===== config.mk =====
export PLATFORM = asap7
export DESIGN_NAME = mem_bus_arbiter
export DESIGN_NICKNAME = d
export VERILOG_FILES = /design/src/rtl/mem_bus_arbiter.sv
export SDC_FILE = /design/constraint.sdc
export NUM_CORES = 1
export LEC_CHECK = 0
export ABC_AREA = 1
export BUFFER_PORTS_ARGS = -buffer_cell BUFx2_ASAP7_75t_R
export CORE_MARGIN = 0.75
export CORE_UTILIZATION = 45
export CORNER = TC
export DETAILED_ROUTE_END_ITERATION = 8
export PLACE_DENSITY = 0.73
export RECOVER_POWER = 50
export SLEW_MARGIN = 20
export SYNTH_ARGS = -nofsm -noshare
export SYNTH_HDL_FRONTEND = slang
export SYNTH_SLANG_ARGS = --single-unit

===== constraint.sdc =====
# times in ps, capacitances in fF
create_clock -name clk -period 390 [get_ports clk]
set_input_delay 19.5 -clock clk [delete_from_list [all_inputs] [get_ports clk]]
set_output_delay 19.5 -clock clk [all_outputs]
set_load 0.5 [all_outputs]

===== src/rtl/mem_bus_arbiter.sv =====
// Two-master (CPU / DMA) arbiter for a single external memory bus with a fixed-length, wait-stated access cycle.
// Define MEM_ARB_ROUND_ROBIN_EN for round-robin on contention; otherwise the CPU has fixed priority.
module mem_bus_arbiter #(
    parameter int unsigned WAIT_STATES = 1,
    parameter int unsigned ADDR_W      = 16,
    parameter int unsigned DATA_W      = 8
) (
    input  logic              clk,
    input  logic              rst,
    input  logic              cpu_req,
    input  logic              cpu_we,
    input  logic [ADDR_W-1:0] cpu_addr,
    input  logic [DATA_W-1:0] cpu_wdata,
    output logic [DATA_W-1:0] cpu_rdata,
    output logic              cpu_ack,
    input  logic              dma_req,
    input  logic              dma_we,
    input  logic [ADDR_W-1:0] dma_addr,
    input  logic [DATA_W-1:0] dma_wdata,
    output logic [DATA_W-1:0] dma_rdata,
    output logic              dma_ack,
    output logic [ADDR_W-1:0] mem_addr,
    output logic [DATA_W-1:0] mem_wdata,
    input  logic [DATA_W-1:0] mem_rdata,
    output logic              n_mem_oe,
    output logic              n_mem_we,
    output logic              gnt_dma,
    output logic              busy
);

    typedef enum logic [1:0] {
        ST_IDLE    = 2'd0,
        ST_ACCESS  = 2'd1,
        ST_RELEASE = 2'd2
    } state_t;

    localparam logic [3:0] WAIT_INIT = 4'(WAIT_STATES);

    state_t              state_q;
    logic [3:0]          cnt_q;
    logic [ADDR_W-1:0]   addr_q;
    logic [DATA_W-1:0]   wdata_q;
    logic                we_q;
    logic                gnt_dma_q;
    logic                n_oe_q;
    logic                n_we_q;
    logic                cpu_ack_q;
    logic                dma_ack_q;
    logic                busy_q;
    logic [DATA_W-1:0]   cpu_rdata_q;
    logic [DATA_W-1:0]   dma_rdata_q;

    logic                win_dma_d;
    logic                win_we_d;
    logic [ADDR_W-1:0]   win_addr_d;
    logic [DATA_W-1:0]   win_wdata_d;

    // Pick the winning requester and mux its access fields for the grant edge
    always_comb begin
        win_dma_d = 1'b0;
        if (cpu_req && dma_req) begin
`ifdef MEM_ARB_ROUND_ROBIN_EN
            win_dma_d = ~gnt_dma_q;
`else
            win_dma_d = 1'b0;
`endif
        end else if (dma_req) begin
            win_dma_d = 1'b1;
        end else begin
            win_dma_d = 1'b0;
        end

        win_we_d    = cpu_we;
        win_addr_d  = cpu_addr;
        win_wdata_d = cpu_wdata;
        if (win_dma_d) begin
            win_we_d    = dma_we;
            win_addr_d  = dma_addr;
            win_wdata_d = dma_wdata;
        end else begin
            win_we_d    = cpu_we;
            win_addr_d  = cpu_addr;
            win_wdata_d = cpu_wdata;
        end
    end

    // Access FSM; strobes, acks, busy and read data are all registered here
    always_ff @(posedge clk or posedge rst) begin
        if (rst) begin
            state_q     <= ST_IDLE;
            cnt_q       <= 4'd0;
            addr_q      <= '0;
            wdata_q     <= '0;
            we_q        <= 1'b0;
            gnt_dma_q   <= 1'b1;
            n_oe_q      <= 1'b1;
            n_we_q      <= 1'b1;
            cpu_ack_q   <= 1'b0;
            dma_ack_q   <= 1'b0;
            busy_q      <= 1'b0;
            cpu_rdata_q <= '0;
            dma_rdata_q <= '0;
        end else begin
            case (state_q)
                ST_IDLE: begin
                    cpu_ack_q <= 1'b0;
                    dma_ack_q <= 1'b0;
                    if (cpu_req || dma_req) begin
                        gnt_dma_q <= win_dma_d;
                        addr_q    <= win_addr_d;
                        wdata_q   <= win_wdata_d;
                        we_q      <= win_we_d;
                        cnt_q     <= WAIT_INIT;
                        n_oe_q    <= win_we_d;
                        n_we_q    <= ~win_we_d;
                        busy_q    <= 1'b1;
                        state_q   <= ST_ACCESS;
                    end
                end
                ST_ACCESS: begin
                    if (cnt_q != 4'd0) begin
                        cnt_q <= cnt_q - 4'd1;
                    end else begin
                        n_oe_q  <= 1'b1;
                        n_we_q  <= 1'b1;
                        state_q <= ST_RELEASE;
                        if (gnt_dma_q) begin
                            dma_ack_q <= 1'b1;
                            if (!we_q) begin
                                dma_rdata_q <= mem_rdata;
                            end
                        end else begin
                            cpu_ack_q <= 1'b1;
                            if (!we_q) begin
                                cpu_rdata_q <= mem_rdata;
                            end
                        end
                    end
                end
                ST_RELEASE: begin
                    cpu_ack_q <= 1'b0;
                    dma_ack_q <= 1'b0;
                    busy_q    <= 1'b0;
                    state_q   <= ST_IDLE;
                end
                default: begin
                    n_oe_q    <= 1'b1;
                    n_we_q    <= 1'b1;
                    cpu_ack_q <= 1'b0;
                    dma_ack_q <= 1'b0;
                    busy_q    <= 1'b0;
                    state_q   <= ST_IDLE;
                end
            endcase
        end
    end

    assign cpu_rdata = cpu_rdata_q;
    assign dma_rdata = dma_rdata_q;
    assign cpu_ack   = cpu_ack_q;
    assign dma_ack   = dma_ack_q;
    assign mem_addr  = addr_q;
    assign mem_wdata = wdata_q;
    assign n_mem_oe  = n_oe_q;
    assign n_mem_we  = n_we_q;
    assign gnt_dma   = gnt_dma_q;
    assign busy      = busy_q;

endmodule


==> flow_summary.html, run 1 <==
<table>
<tr><th>Metric</th><th>Value</th></tr>
<tr><th colspan="2">Outcome</th></tr>
<tr><td>Outcome</td><td>finished, final reports clean</td></tr>
<tr><th colspan="2">Clock network</th></tr>
<tr><td>Max H-tree Level</td><td>2</td></tr>
<tr><td>CTS root buf</td><td>BUFx2_ASAP7_75t_R</td></tr>
<tr><td>Inserted Clock Buffers</td><td>5</td></tr>
<tr><td>Quantity of gates resized following cts</td><td>0</td></tr>
<tr><td>Postcts setup bufs</td><td>0</td></tr>
<tr><td>Clock slew seen by the registers of the worst setup and hold paths</td><td>43 ps</td></tr>
<tr><td>Max clock buf depth</td><td>2</td></tr>
<tr><td>Insertion delay of the later-clocked pin in the worst-skew pair</td><td>56 ps</td></tr>
<tr><td>Sinks on the clock net</td><td>53</td></tr>
<tr><td>Hold buffers post-CTS</td><td>106</td></tr>
<tr><td>CTS tree</td><td>done</td></tr>
<tr><th colspan="2">Logic synthesis</th></tr>
<tr><td>Share of synthesized cell area in full adder, half adder and majority cells</td><td>0%</td></tr>
<tr><td>Post-synth design cell area</td><td>44.83 sq um</td></tr>
<tr><td>Fraction of synthesized cell area in xor and xnor cells</td><td>0%</td></tr>
<tr><td>Netlist cell types</td><td>22</td></tr>
<tr><td>Complex-gate fraction of the synthesized area</td><td>22.08%</td></tr>
<tr><td>Share of the yosys chip area belonging to registers</td><td>44.81%</td></tr>
<tr><td>Total number of yosys warnings</td><td>1</td></tr>
<tr><td>Cell count after synthesis</td><td>294</td></tr>
<tr><td>Main combinational cell family by area after synthesis</td><td>simple AND/OR/NAND/NOR gates</td></tr>
<tr><td>Syn_area_per_cell</td><td>0.1525 sq um</td></tr>
<tr><td>Simple-gate area share of the yosys netlist</td><td>23.67%</td></tr>
<tr><td>Number of storage elements in the synthesis netlist</td><td>53</td></tr>
<tr><th colspan="2">Timing</th></tr>
<tr><td>Maximum clock frequency</td><td>3470 MHz</td></tr>
<tr><td>Number of endpoints failing setup at the final stage</td><td>0</td></tr>
<tr><td>Number of failing hold endpoints at the final stage</td><td>0</td></tr>
<tr><td>Worst slack on hold paths</td><td>2.609 ps</td></tr>
<tr><td>Number of pins exceeding their max-slew limit in the final report</td><td>0</td></tr>
<tr><td>Transition time at the pin with the least slew margin</td><td>242.5 ps</td></tr>
<tr><td>Final Critical Period</td><td>288.2 ps</td></tr>
<tr><td>RSZ-0062 raised after global routing</td><td>no</td></tr>
<tr><td>Final worst clock skew</td><td>4.888 ps</td></tr>
<tr><td>Post-route clock period utilization</td><td>73.90%</td></tr>
<tr><td>Max-slew headroom at the worst pin</td><td>24.21%</td></tr>
<tr><td>Post-Route Setup TNS</td><td>0 ps</td></tr>
<tr><th colspan="2">Place</th></tr>
<tr><td>Placed cell count</td><td>518</td></tr>
<tr><td>Routability cong.</td><td>0.5575</td></tr>
<tr><td>Number of buffers added on ports</td><td>107</td></tr>
<tr><td>HPWL Detailed</td><td>695.4 um</td></tr>
<tr><th colspan="2">Detailed routing</th></tr>
<tr><td>Total DRC errors in the routed layout</td><td>0</td></tr>
<tr><td>Wire length reported by the detailed router</td><td>981 um</td></tr>
<tr><td>DRC marker count from the first detailed-route iteration</td><td>44</td></tr>
<tr><td>Average vias per placed instance</td><td>5.731</td></tr>
<tr><td>Routed wire length per instance</td><td>1.528 um</td></tr>
<tr><td>Number of detailed-routing iterations run before antenna repair</td><td>3</td></tr>
<tr><td>Remaining antenna violation count after routing</td><td>0</td></tr>
<tr><td>Overall via count from detail_route</td><td>3,679</td></tr>
<tr><th colspan="2">Die</th></tr>
<tr><td>Die Ht</td><td>11.48 um</td></tr>
<tr><td>Starting density of the core</td><td>46.42%</td></tr>
<tr><td>Die extent in x</td><td>11.48 um</td></tr>
<tr><td>I/O pin total</td><td>108</td></tr>
<tr><td>Area of the core</td><td>96.58 sq um</td></tr>
<tr><td>Die area</td><td>131.8 sq um</td></tr>
<tr><td>Number of rows in the core area</td><td>36</td></tr>
<tr><th colspan="2">Cells and area</th></tr>
<tr><td>Final non-filler cell total</td><td>642</td></tr>
<tr><td>FILL cells</td><td>504</td></tr>
<tr><td>Area growth, synth to finish</td><td>45.59%</td></tr>
<tr><td>Fraction of layout instances using a drive strength above 1</td><td>47.89%</td></tr>
<tr><td>Utilization of the core after routing</td><td>67.59%</td></tr>
<tr><td>Count of inserted antenna diode cells</td><td>0</td></tr>
<tr><td>Final net count</td><td>631</td></tr>
<tr><th colspan="2">GRT</th></tr>
<tr><td>Maximum number of pins on one net before global-route repair</td><td>37</td></tr>
<tr><td>Gr ovfl total</td><td>0</td></tr>
<tr><td>First-pass GRT wire length</td><td>1645 um</td></tr>
<tr><td>Global router's overall resource usage</td><td>9.290%</td></tr>
<tr><td>Vias in the first global route</td><td>3,771</td></tr>
<tr><th colspan="2">Hold path</th></tr>
<tr><td>Number of stages on the worst hold path</td><td>5</td></tr>
<tr><td>Hold Startpoint</td><td>dma_we</td></tr>
<tr><td>Worst min path class</td><td>in -&gt; reg</td></tr>
<tr><td>Worst hold path endpoint</td><td>n_mem_we</td></tr>
<tr><th colspan="2">Critical path</th></tr>
<tr><td>Required @ worst endpoint</td><td>434 ps</td></tr>
<tr><td>Setup slack, reg-to-reg</td><td>102 ps</td></tr>
<tr><td>Largest fanout on the critical path</td><td>36</td></tr>
<tr><td>CP Launch Type</td><td>flip-flop</td></tr>
<tr><td>Endpoint type of the worst setup path</td><td>flip-flop</td></tr>
<tr><td>End of the worst register-to-register path</td><td>mem_wdata[0]</td></tr>
<tr><td>Data arrival time of the critical path</td><td>332 ps</td></tr>
<tr><td>Depth of the most critical reg-to-reg path</td><td>6</td></tr>
<tr><td>Launch point of the worst reg-to-reg path</td><td>state_q[0]</td></tr>
<tr><td>Critical Setup Path Class</td><td>reg -&gt; reg</td></tr>
<tr><th colspan="2">Pwr</th></tr>
<tr><td>Total power divided by cell area</td><td>14,620 nW/um^2</td></tr>
<tr><td>Total leakage power</td><td>41.69 nW</td></tr>
<tr><td>Peak supply drop</td><td>5.240 mV</td></tr>
<tr><th colspan="2">Flow run</th></tr>
<tr><td>Max-capacitance violation count</td><td>0</td></tr>
</table>
## cell usage in the layout (no fill, tap or decap)
cell                     count
AND3x1_ASAP7_75t_R           1
AO21x1_ASAP7_75t_R           2
AO22x1_ASAP7_75t_R           1
AOI21x1_ASAP7_75t_R          5
BUFx2_ASAP7_75t_R          232
BUFx3_ASAP7_75t_R            2
BUFx6f_ASAP7_75t_R           1
DFFASRHQNx1_ASAP7_75t_R     53
INVx1_ASAP7_75t_R           43
INVx2_ASAP7_75t_R            5
INVx3_ASAP7_75t_R           10
INVx4_ASAP7_75t_R            2
NAND2x1_ASAP7_75t_R         16
NAND2x2_ASAP7_75t_R         16
NAND3x1_ASAP7_75t_R         18
NOR2x1_ASAP7_75t_R          34
NOR2x2_ASAP7_75t_R           4
NOR3x2_ASAP7_75t_R           1
OAI21x1_ASAP7_75t_R         46
OAI22x1_ASAP7_75t_R         25
TIEHIx1_ASAP7_75t_R         53
## layer usage
metal | vias up | global-route usage (%) | routed length (um)
M7 | - | 0 | 0
M6 | 0 | 0 | 0
M5 | 0 | 3.337 | 60
M4 | 78 | 2.195 | 61
M3 | 196 | 20.55 | 522
M2 | 1975 | 18.96 | 337
M1 | 1430 | - | -
## worst max path at each step
stage,cells after the start,end,start,slack (ps)
finish,6,mem_wdata[0],state_q[0],102
CTS,6,mem_wdata[7],state_q[0],114
global placement,5,we_q,state_q[0],140
global route,6,mem_wdata[5],state_q[0],91
floorplan,4,mem_addr[10],state_q[0],156
detailed placement,5,n_mem_oe,state_q[0],137
## flip-flops by register name, indices dropped and copies added (netlist names), 2 cells and up
register,flops
cnt_q,4
dma_rdata,8
mem_wdata,8
cpu_rdata,8
state_q,2
mem_addr,16
## worst max-delay path, cell delays in order, from the launching register on
cell                     delay [ps]
DFFASRHQNx1_ASAP7_75t_R          89
NAND2x1_ASAP7_75t_R              24
NOR2x1_ASAP7_75t_R               32
BUFx6f_ASAP7_75t_R               49
OAI21x1_ASAP7_75t_R              25
OAI22x1_ASAP7_75t_R              15
BUFx2_ASAP7_75t_R                25
## metrics by stage
| stage | cell area (sq um) | setup WS (ps) | power [mW] |
|---|---|---|---|
| 6_report | 65.27 | 101.8 | 0.9545 |
| 5_1_grt | 65.27 | 90.95 | 0.9923 |
| 4_1_cts | 64.63 | 114.1 | 0.9549 |
| 3_5_place_dp | 56.32 | 137.1 | 0.8266 |
| 3_3_place_gp | 56.32 | 139.9 | 0.8199 |
| 2_1_floorplan | 47.11 | 155.9 | 0.7083 |
## power by group
group          switching (mW)  internal (mW)  total [mW]
registers              0.0591          0.271       0.330
clock network          0.0477         0.0207      0.0684
logic                   0.314          0.242       0.556
## Yosys cell counts
cell type | instances | share of area, %
INVx3_ASAP7_75t_R | 10 | 1.6
NOR2x1_ASAP7_75t_R | 33 | 6.4
NAND2x1_ASAP7_75t_R | 16 | 3.1
OAI21x1_ASAP7_75t_R | 46 | 12
OAI22x1_ASAP7_75t_R | 25 | 8.1
BUFx2_ASAP7_75t_R | 6 | 0.98
BUFx3_ASAP7_75t_R | 3 | 0.59
NOR2x2_ASAP7_75t_R | 5 | 1.6
AOI21x1_ASAP7_75t_R | 5 | 1.3
DFFASRHQNx1_ASAP7_75t_R | 53 | 45
INVx1_ASAP7_75t_R | 43 | 4.2
BUFx6f_ASAP7_75t_R | 1 | 0.33
INVx4_ASAP7_75t_R | 2 | 0.39
NAND3x1_ASAP7_75t_R | 18 | 6.4
BUFx12f_ASAP7_75t_R | 1 | 0.59
AO21x1_ASAP7_75t_R | 2 | 0.39
TIEHIx1_ASAP7_75t_R | 1 | 0.098
NAND2x2_ASAP7_75t_R | 16 | 5.2
NOR3x2_ASAP7_75t_R | 1 | 0.65
INVx2_ASAP7_75t_R | 5 | 0.65
AO22x1_ASAP7_75t_R | 1 | 0.29
AND3x1_ASAP7_75t_R | 1 | 0.20
## kinds of logic after synthesis
family / count (synthesis)
buf+inv: 71
simple gates: 90
compound gates: 79
other cells: 1
flops: 53
## area by class of cell
cell class | count | area, sq um | share of cell area (%)
well taps | 72 | 2.100 | 3.216
tie cells | 53 | 2.318 | 3.551
multi-input cells | 169 | 20.46 | 31.34
inverters | 60 | 3.076 | 4.713
clock buffers | 8 | 0.5832 | 0.8935
repair buffers | 227 | 16.65 | 25.51
flip-flops and latches | 53 | 20.09 | 30.78
No activity file was read; power rests on OpenSTA's default activity.
==> inputs of run 2 (changes only) <==
--- a/config.mk
+++ b/config.mk
@@ -11,7 +11,7 @@
 export CORE_UTILIZATION = 45
 export CORNER = TC
 export DETAILED_ROUTE_END_ITERATION = 8
-export PLACE_DENSITY = 0.73
+export PLACE_DENSITY = 0.76
 export RECOVER_POWER = 50
 export SLEW_MARGIN = 20
 export SYNTH_ARGS = -nofsm -noshare
==> constraint.sdc (replaced) <==
# times in ps, capacitances in fF
create_clock -name clk -period 265 [get_ports clk]
set_input_delay 13.25 -clock clk [delete_from_list [all_inputs] [get_ports clk]]
set_output_delay 13.25 -clock clk [all_outputs]
set_load 0.5 [all_outputs]
==> run 2 against run 1 <==
Compared with the run above: sequential share of layout area down 1.8 points; sequential cell count did not move; critical path depth unchanged; non-clock buffer count increased by 42; die area unchanged; design area rose by 6.3%; total power rose by 51%; setup slack lost 91 ps; largest power group unchanged; highest routed layer unchanged.
==> flow_summary.html, run 2 (synthesis gave the netlist of run 1 again) <==
<table>
<tr><th>Metric</th><th>Value</th></tr>
<tr><th colspan="2">Flow run</th></tr>
<tr><td>Max-capacitance violation count</td><td>0 (unchanged)</td></tr>
<tr><th colspan="2">Timing</th></tr>
<tr><td>Transition time at the pin with the least slew margin</td><td>115.2 ps (-127.3 ps)</td></tr>
<tr><td>Final Critical Period</td><td>254.3 ps (-33.93 ps)</td></tr>
<tr><td>Number of failing hold endpoints at the final stage</td><td>0 (unchanged)</td></tr>
<tr><td>Number of endpoints failing setup at the final stage</td><td>0 (unchanged)</td></tr>
<tr><td>Number of pins exceeding their max-slew limit in the final report</td><td>0 (unchanged)</td></tr>
<tr><td>RSZ-0062 raised after global routing</td><td>no</td></tr>
<tr><td>Post-route clock period utilization</td><td>95.96% (+22 points)</td></tr>
<tr><td>Maximum clock frequency</td><td>3933 MHz (+13%)</td></tr>
<tr><td>Final worst clock skew</td><td>5.472 ps (+0.5834 ps)</td></tr>
<tr><td>Post-Route Setup TNS</td><td>0 ps (unchanged)</td></tr>
<tr><td>Max-slew headroom at the worst pin</td><td>63.99% (+40 points)</td></tr>
<tr><th colspan="2">Clock network</th></tr>
<tr><td>CTS tree</td><td>done</td></tr>
<tr><td>Insertion delay of the later-clocked pin in the worst-skew pair</td><td>58 ps (+2 ps)</td></tr>
<tr><td>Clock slew seen by the registers of the worst setup and hold paths</td><td>46 ps (+4 ps)</td></tr>
<tr><td>Max H-tree Level</td><td>2 (unchanged)</td></tr>
<tr><td>CTS root buf</td><td>BUFx2_ASAP7_75t_R</td></tr>
<tr><td>Max clock buf depth</td><td>2 (unchanged)</td></tr>
<tr><td>Quantity of gates resized following cts</td><td>0 (unchanged)</td></tr>
<tr><td>Sinks on the clock net</td><td>53 (unchanged)</td></tr>
<tr><td>Inserted Clock Buffers</td><td>5 (unchanged)</td></tr>
<tr><th colspan="2">Critical path</th></tr>
<tr><td>Cell Chain, Critical Path</td><td>NAND2x1, NOR2x2, BUFx6f, OAI21x1, BUFx2, OAI22x1</td></tr>
<tr><td>Critical Setup Path Class</td><td>reg -&gt; reg</td></tr>
<tr><td>Largest fanout on the critical path</td><td>14 (-61%)</td></tr>
<tr><td>Cell with the largest stage delay on the worst path</td><td>DFFASRHQNx1_ASAP7_75t_R</td></tr>
<tr><td>Required @ worst endpoint</td><td>304 ps (-130 ps)</td></tr>
<tr><td>Launch point of the worst reg-to-reg path</td><td>state_q[0]</td></tr>
<tr><td>Buffers plus inverters on the worst setup path</td><td>2 (unchanged)</td></tr>
<tr><td>Endpoint type of the worst setup path</td><td>flip-flop</td></tr>
<tr><td>Crit path from</td><td>state_q[0]</td></tr>
<tr><td>Highest cell delay on the worst timing path</td><td>86 ps (-3 ps)</td></tr>
<tr><td>CP Launch Type</td><td>flip-flop</td></tr>
<tr><td>Largest delay share family, worst path</td><td>flip-flops</td></tr>
<tr><td>Data arrival time of the critical path</td><td>293 ps (-39 ps)</td></tr>
<tr><th colspan="2">GRT</th></tr>
<tr><td>Maximum number of pins on one net before global-route repair</td><td>26 (-30%)</td></tr>
<tr><td>First-pass GRT wire length</td><td>1690 um (+2.7%)</td></tr>
<tr><td>Global router's overall resource usage</td><td>9.604% (+0.31 points)</td></tr>
<tr><td>Vias in the first global route</td><td>3,810 (+1.0%)</td></tr>
<tr><td>Gr ovfl total</td><td>0 (unchanged)</td></tr>
<tr><th colspan="2">Detailed routing</th></tr>
<tr><td>Overall via count from detail_route</td><td>3,927 (+6.7%)</td></tr>
<tr><td>Average vias per placed instance</td><td>5.741 (+0.19%)</td></tr>
<tr><td>Remaining antenna violation count after routing</td><td>0 (unchanged)</td></tr>
<tr><td>Number of detailed-routing iterations run before antenna repair</td><td>4 (+1)</td></tr>
<tr><td>DRC marker count from the first detailed-route iteration</td><td>52 (+18%)</td></tr>
<tr><td>Total DRC errors in the routed layout</td><td>0 (unchanged)</td></tr>
<tr><td>Routed wire length per instance</td><td>1.570 um (+2.8%)</td></tr>
<tr><td>Wire length reported by the detailed router</td><td>1074 um (+9.5%)</td></tr>
<tr><th colspan="2">Cells and area</th></tr>
<tr><td>Commonest cells after routing, fill and taps aside</td><td>260 x BUFx2_ASAP7_75t_R, 53 x DFFASRHQNx1_ASAP7_75t_R, 53 x TIEHIx1_ASAP7_75t_R</td></tr>
<tr><td>Commonest non-fill, non-tap cell in the layout</td><td>BUFx2_ASAP7_75t_R</td></tr>
<tr><td>Final net count</td><td>673 (+6.7%)</td></tr>
<tr><td>Design area</td><td>69.36 sq um (+6.3%)</td></tr>
<tr><td>Area growth, synth to finish</td><td>54.70%</td></tr>
<tr><td>Count of inserted antenna diode cells</td><td>0 (unchanged)</td></tr>
<tr><td>Number of flip-flops in the largest register</td><td>16 (unchanged)</td></tr>
<tr><td>Fraction of layout instances using a drive strength above 1</td><td>51.63% (+3.7 points)</td></tr>
<tr><th colspan="2">Place</th></tr>
<tr><td>Routability cong.</td><td>0.5399 (-3.2%)</td></tr>
<tr><td>Placed cell area</td><td>57.49 sq um (+2.1%)</td></tr>
<tr><td>Number of buffers added on ports</td><td>107 (unchanged)</td></tr>
<tr><td>HPWL Detailed</td><td>693.3 um (-0.30%)</td></tr>
<tr><th colspan="2">Die</th></tr>
<tr><td>I/O pin total</td><td>108 (unchanged)</td></tr>
<tr><td>Die Ht</td><td>11.48 um (unchanged)</td></tr>
<tr><td>Number of rows in the core area</td><td>36 (unchanged)</td></tr>
<tr><td>Area of the core</td><td>96.58 sq um (unchanged)</td></tr>
<tr><td>Die area</td><td>131.8 sq um (unchanged)</td></tr>
<tr><td>Starting density of the core</td><td>46.42% (unchanged)</td></tr>
<tr><td>Die extent in x</td><td>11.48 um (unchanged)</td></tr>
<tr><th colspan="2">Hold path</th></tr>
<tr><td>Worst min path class</td><td>in -&gt; reg</td></tr>
<tr><td>Hold Startpoint</td><td>cpu_wdata[1]</td></tr>
<tr><th colspan="2">Pwr</th></tr>
<tr><td>Total leakage power</td><td>47.33 nW (+14%)</td></tr>
<tr><td>Peak supply drop</td><td>7.523 mV (+44%)</td></tr>
<tr><td>Total power divided by cell area</td><td>20,840 nW/um^2 (+42%)</td></tr>
<tr><th colspan="2">Outcome</th></tr>
<tr><td>Outcome</td><td>finished, final reports clean</td></tr>
</table>
==> run 2: through the flow <==
stage | total power, mW | hold WS (ps) | instances | util [%] | setup WS [ps]
2_1_floorplan | 1.042 | 19.75 | 346 | - | 30.90
3_3_place_gp | 1.242 | 32.61 | 526 | 59.53 | 21.53
3_5_place_dp | 1.253 | 32.29 | 526 | 59.53 | 17.83
4_1_cts | 1.417 | -33.32 | 642 | 68.63 | 5.798
5_1_grt | 1.498 | -0.5757 | 684 | 71.81 | 3.281
6_report | 1.445 | 1.835 | 684 | 71.81 | 10.71
==> run 2: metal layers <==
metal | GRT usage [%] | share of wire [%] | wire length [um] | vias to the layer above
M7 | 0 | 0 | 0 | -
M6 | 0 | 0 | 0 | 0
M5 | 3.119 | 4.7 | 50 | 0
M4 | 2.556 | 8.4 | 90 | 76
M3 | 21.54 | 55 | 592 | 285
M2 | 19.26 | 32 | 341 | 2052
M1 | - | - | - | 1514
==> run 2: area by class of cell <==
| type | count | area, sq um |
|---|---|---|
| Timing Repair Buffer | 269 | 20.34 |
| Tap cell | 72 | 2.100 |
| Fill cell | 467 | 27.22 |
| Clock buffer | 8 | 0.9185 |
| Multi-Input combinational cell | 169 | 20.51 |
| Sequential cell | 53 | 20.09 |
| Tie cell | 53 | 2.318 |
| Inverter | 60 | 3.076 |
==> run 2: what timing repair did <==
| item | in CTS | in global routing |
|---|---|---|
| hold buffers | 108 | 38 |
| endpoints found under the hold margin | 55 | 19 |
| endpoints found under the setup margin | 0 | 7 |
| setup buffers | 0 | 4 |
==> run 2: report_power, final <==
part,switching (mW),total (mW),internal [mW]
clock network,0.0722,0.133,0.0604
logic,0.462,0.826,0.363
registers,0.0889,0.487,0.398
==> run 2: worst register-to-register path: stages, from the launching register on <==
cell and delay, ps:
DFFASRHQNx1_ASAP7_75t_R 86, NAND2x1_ASAP7_75t_R 28, NOR2x2_ASAP7_75t_R 30, BUFx6f_ASAP7_75t_R 37, OAI21x1_ASAP7_75t_R 19, BUFx2_ASAP7_75t_R 23
OAI22x1_ASAP7_75t_R 12
==> run 2: final timing paths <==
check                                to  slack, ps  depth (start not counted)
setup / recovery           mem_addr[10]         11                          6
hold / removal             mem_wdata[1]          2                          5
setup reg to reg           mem_addr[10]         11                          6
hold reg to reg            mem_wdata[6]         56                          1
max in group asynchronous  mem_addr[10]        157                          6
min in group asynchronous      n_mem_oe         19                          5
==> inputs of run 3 (changes only) <==
--- a/config.mk
+++ b/config.mk
@@ -8,10 +8,10 @@
 export ABC_AREA = 1
 export BUFFER_PORTS_ARGS = -buffer_cell BUFx2_ASAP7_75t_R
 export CORE_MARGIN = 0.75
-export CORE_UTILIZATION = 45
+export CORE_UTILIZATION = 48
 export CORNER = TC
 export DETAILED_ROUTE_END_ITERATION = 8
-export PLACE_DENSITY = 0.76
+export PLACE_DENSITY = 0.8
 export RECOVER_POWER = 50
 export SLEW_MARGIN = 20
 export SYNTH_ARGS = -nofsm -noshare
==> run 3 against run 2 <==
Compared with the run above: die area down 5.4%; total power down 2.1%; setup slack worse by 7.2 ps; non-clock buffer count down 2; sequential power about the same; sequential share of layout area up 0.36 points; largest power group unchanged; combinational power about the same; sequential cell count unchanged; worst hold slack worse by 1.6 ps; final cell count down 0.58%; utilization up 3.6 points; routed wire length up 7.1%.
==> flow_summary.html, run 3 (synthesis gave the netlist of run 1 again) <==
<table>
<tr><th>Metric</th><th>Value</th></tr>
<tr><th colspan="2">Die</th></tr>
<tr><td>Die Ht</td><td>11.16 um (-2.8%)</td></tr>
<tr><td>Die area</td><td>124.6 sq um (-5.4%)</td></tr>
<tr><td>Number of rows in the core area</td><td>35 (-2.8%)</td></tr>
<tr><td>Starting density of the core</td><td>49.36% (+2.9 points)</td></tr>
<tr><td>Die extent in x</td><td>11.16 um (-2.8%)</td></tr>
<tr><td>I/O pin total</td><td>108 (unchanged)</td></tr>
<tr><td>Area of the core</td><td>90.83 sq um (-5.9%)</td></tr>
<tr><th colspan="2">Timing</th></tr>
<tr><td>Transition time at the pin with the least slew margin</td><td>282.7 ps (+167.5 ps)</td></tr>
<tr><td>Max-slew headroom at the worst pin</td><td>11.65% (-52 points)</td></tr>
<tr><td>Final worst clock skew</td><td>6.284 ps (+0.8120 ps)</td></tr>
<tr><td>Post-Route Setup TNS</td><td>0 ps (unchanged)</td></tr>
<tr><td>Number of endpoints failing setup at the final stage</td><td>0 (unchanged)</td></tr>
<tr><td>Number of failing hold endpoints at the final stage</td><td>0 (unchanged)</td></tr>
<tr><td>Maximum clock frequency</td><td>3825 MHz (-2.7%)</td></tr>
<tr><td>Worst path setup slack after routing</td><td>3.533 ps (-7.178 ps)</td></tr>
<tr><td>Final Critical Period</td><td>261.5 ps (+7.178 ps)</td></tr>
<tr><td>Number of pins exceeding their max-slew limit in the final report</td><td>0 (unchanged)</td></tr>
<tr><td>Post-route clock period utilization</td><td>98.67% (+2.7 points)</td></tr>
<tr><td>Worst slack on hold paths</td><td>0.2426 ps (-1.592 ps)</td></tr>
<tr><th colspan="2">Cells and area</th></tr>
<tr><td>Count of inserted antenna diode cells</td><td>0 (unchanged)</td></tr>
<tr><td>Fraction of layout instances using a drive strength above 1</td><td>51.48% (-0.16 points)</td></tr>
<tr><td>Area growth, synth to finish</td><td>52.81%</td></tr>
<tr><td>Commonest non-fill, non-tap cell in the layout</td><td>BUFx2_ASAP7_75t_R</td></tr>
<tr><td>Commonest cells after routing, fill and taps aside</td><td>266 x BUFx2_ASAP7_75t_R, 53 x DFFASRHQNx1_ASAP7_75t_R, 53 x TIEHIx1_ASAP7_75t_R</td></tr>
<tr><td>Number of flip-flops in the largest register</td><td>16 (unchanged)</td></tr>
<tr><td>Final net count</td><td>671 (-0.30%)</td></tr>
<tr><td>Final non-filler cell total</td><td>680 (-0.58%)</td></tr>
<tr><th colspan="2">Hold path</th></tr>
<tr><td>Number of stages on the worst hold path</td><td>5 (unchanged)</td></tr>
<tr><td>Worst min path class</td><td>in -&gt; reg</td></tr>
<tr><td>Worst hold path endpoint</td><td>mem_addr[15]</td></tr>
<tr><td>Hold Startpoint</td><td>cpu_addr[15]</td></tr>
<tr><th colspan="2">GRT</th></tr>
<tr><td>Maximum number of pins on one net before global-route repair</td><td>32 (+23%)</td></tr>
<tr><td>First-pass GRT wire length</td><td>1688 um (-0.12%)</td></tr>
<tr><td>Vias in the first global route</td><td>3,841 (+0.81%)</td></tr>
<tr><td>Gr ovfl total</td><td>0 (unchanged)</td></tr>
<tr><td>Global router's overall resource usage</td><td>10.48% (+0.88 points)</td></tr>
<tr><th colspan="2">Detailed routing</th></tr>
<tr><td>Remaining antenna violation count after routing</td><td>0 (unchanged)</td></tr>
<tr><td>Overall via count from detail_route</td><td>3,942 (+0.38%)</td></tr>
<tr><td>Number of detailed-routing iterations run before antenna repair</td><td>4 (unchanged)</td></tr>
<tr><td>Average vias per placed instance</td><td>5.797 (+0.97%)</td></tr>
<tr><td>Routed wire length per instance</td><td>1.691 um (+7.7%)</td></tr>
<tr><td>Wire length reported by the detailed router</td><td>1150 um (+7.1%)</td></tr>
<tr><td>DRC marker count from the first detailed-route iteration</td><td>68 (+31%)</td></tr>
<tr><td>Total DRC errors in the routed layout</td><td>0 (unchanged)</td></tr>
<tr><th colspan="2">Place</th></tr>
<tr><td>HPWL Detailed</td><td>683.1 um (-1.5%)</td></tr>
<tr><td>Placed cell count</td><td>522 (-0.76%)</td></tr>
<tr><td>Post-placement setup slack</td><td>20.12 ps (+2.283 ps)</td></tr>
<tr><td>Number of buffers added on ports</td><td>107 (unchanged)</td></tr>
<tr><td>Routability cong.</td><td>0.5685 (+5.3%)</td></tr>
<tr><th colspan="2">Clock network</th></tr>
<tr><td>Inserted Clock Buffers</td><td>5 (unchanged)</td></tr>
<tr><td>Insertion delay of the later-clocked pin in the worst-skew pair</td><td>58 ps (about the same)</td></tr>
<tr><td>Sinks on the clock net</td><td>53 (unchanged)</td></tr>
<tr><td>Max clock buf depth</td><td>2 (unchanged)</td></tr>
<tr><td>Postcts setup bufs</td><td>0 (unchanged)</td></tr>
<tr><td>Clock slew seen by the registers of the worst setup and hold paths</td><td>48 ps (+2 ps)</td></tr>
<tr><td>CTS root buf</td><td>BUFx2_ASAP7_75t_R</td></tr>
<tr><td>CTS tree</td><td>done</td></tr>
<tr><td>Max H-tree Level</td><td>2 (unchanged)</td></tr>
<tr><th colspan="2">Outcome</th></tr>
<tr><td>Outcome</td><td>finished, final reports clean</td></tr>
<tr><th colspan="2">Flow run</th></tr>
<tr><td>Max-capacitance violation count</td><td>0 (unchanged)</td></tr>
<tr><th colspan="2">Critical path</th></tr>
<tr><td>Critical Setup Path Class</td><td>reg -&gt; reg</td></tr>
<tr><td>Largest fanout on the critical path</td><td>18 (+4)</td></tr>
<tr><td>Depth of the most critical reg-to-reg path</td><td>6 (unchanged)</td></tr>
<tr><td>Crit path from</td><td>state_q[1]</td></tr>
<tr><td>Required @ worst endpoint</td><td>311 ps (+7 ps)</td></tr>
<tr><td>Data arrival time of the critical path</td><td>307 ps (+14 ps)</td></tr>
<tr><td>CP Launch Type</td><td>flip-flop</td></tr>
<tr><td>End of the worst register-to-register path</td><td>mem_addr[13]</td></tr>
<tr><td>Setup slack, reg-to-reg</td><td>4 ps (-7 ps)</td></tr>
<tr><td>Endpoint type of the worst setup path</td><td>flip-flop</td></tr>
<tr><td>Launch point of the worst reg-to-reg path</td><td>state_q[1]</td></tr>
<tr><th colspan="2">Pwr</th></tr>
<tr><td>Tot Pwr</td><td>1.414 mW (-2.1%)</td></tr>
<tr><td>Total leakage power</td><td>46.11 nW (-2.6%)</td></tr>
<tr><td>Total power divided by cell area</td><td>20,640 nW/um^2 (-0.93%)</td></tr>
<tr><td>Peak supply drop</td><td>7.550 mV (+0.35%)</td></tr>
</table>
## run 3: cell types whose count changed in the layout (fill, tap and decap cells not counted)
| cell | delta |
|---|---|
| BUFx3_ASAP7_75t_R | -6 |
| BUFx2_ASAP7_75t_R | +6 |
| BUFx24_ASAP7_75t_R | -1 |
| BUFx8_ASAP7_75t_R | -2 |
| INVx4_ASAP7_75t_R | +1 |
## run 3: final cells by class
class                           count  area, sq um
Sequential cell                    53        20.09
Tap cell                           70        2.041
Inverter                           60        3.076
Tie cell                           53        2.318
Fill cell                         400        22.32
Timing Repair Buffer              267        19.87
Clock buffer                        7       0.5103
Clock inverter                      1      0.08748
Multi-Input combinational cell    169        20.51
## run 3: what timing repair did
item | in CTS | in global routing
endpoints found under the hold margin | 70 | 24
gates resized for setup | 0 | 1
hold buffers | 108 | 42
endpoints found under the setup margin | 0 | 3
## run 3: worst max-delay path: stages (launching register included)
cell and delay [ps]:
DFFASRHQNx1_ASAP7_75t_R 88, NAND2x1_ASAP7_75t_R 28, NOR2x2_ASAP7_75t_R 32, BUFx10_ASAP7_75t_R 38, OAI21x1_ASAP7_75t_R 18, OAI22x1_ASAP7_75t_R 15, BUFx2_ASAP7_75t_R 22
## run 3: metal layers
| layer | track usage (%) | up-vias | wire length (um) |
|---|---|---|---|
| M5 | 3.646 | 0 | 57 |
| M4 | 2.731 | 87 | 82 |
| M2 | 19.79 | 2094 | 333 |
| M7 | 0 | - | 0 |
| M6 | 0 | 0 | 0 |
| M1 | - | 1510 | - |
| M3 | 24.40 | 251 | 677 |
## run 3: worst max-delay path by stage
stage / cells after the start / slack, ps / end
after floorplan: 4 / 31 / mem_addr[10]
after global placement: 6 / 24 / cnt_q[1]
after detailed placement: 5 / 20 / we_q
after CTS: 6 / 7 / n_mem_we
after global routing: 6 / -1 / mem_addr[13]
final: 6 / 4 / mem_addr[13]
## run 3: through the flow
| stage | utilization [%] | area, sq um |
|---|---|---|
| 2_1_floorplan | - | 47.11 |
| 3_3_place_gp | 62.78 | 57.02 |
| 3_5_place_dp | 62.78 | 57.02 |
| 4_1_cts | 72.10 | 65.49 |
| 5_1_grt | 75.43 | 68.51 |
| 6_report | 75.43 | 68.51 |
## run 3: where the power goes
group          total (mW)  switching [mW]  internal, mW
sequential          0.486          0.0874         0.398
combinational       0.825           0.471         0.355
clock               0.103          0.0748        0.0286
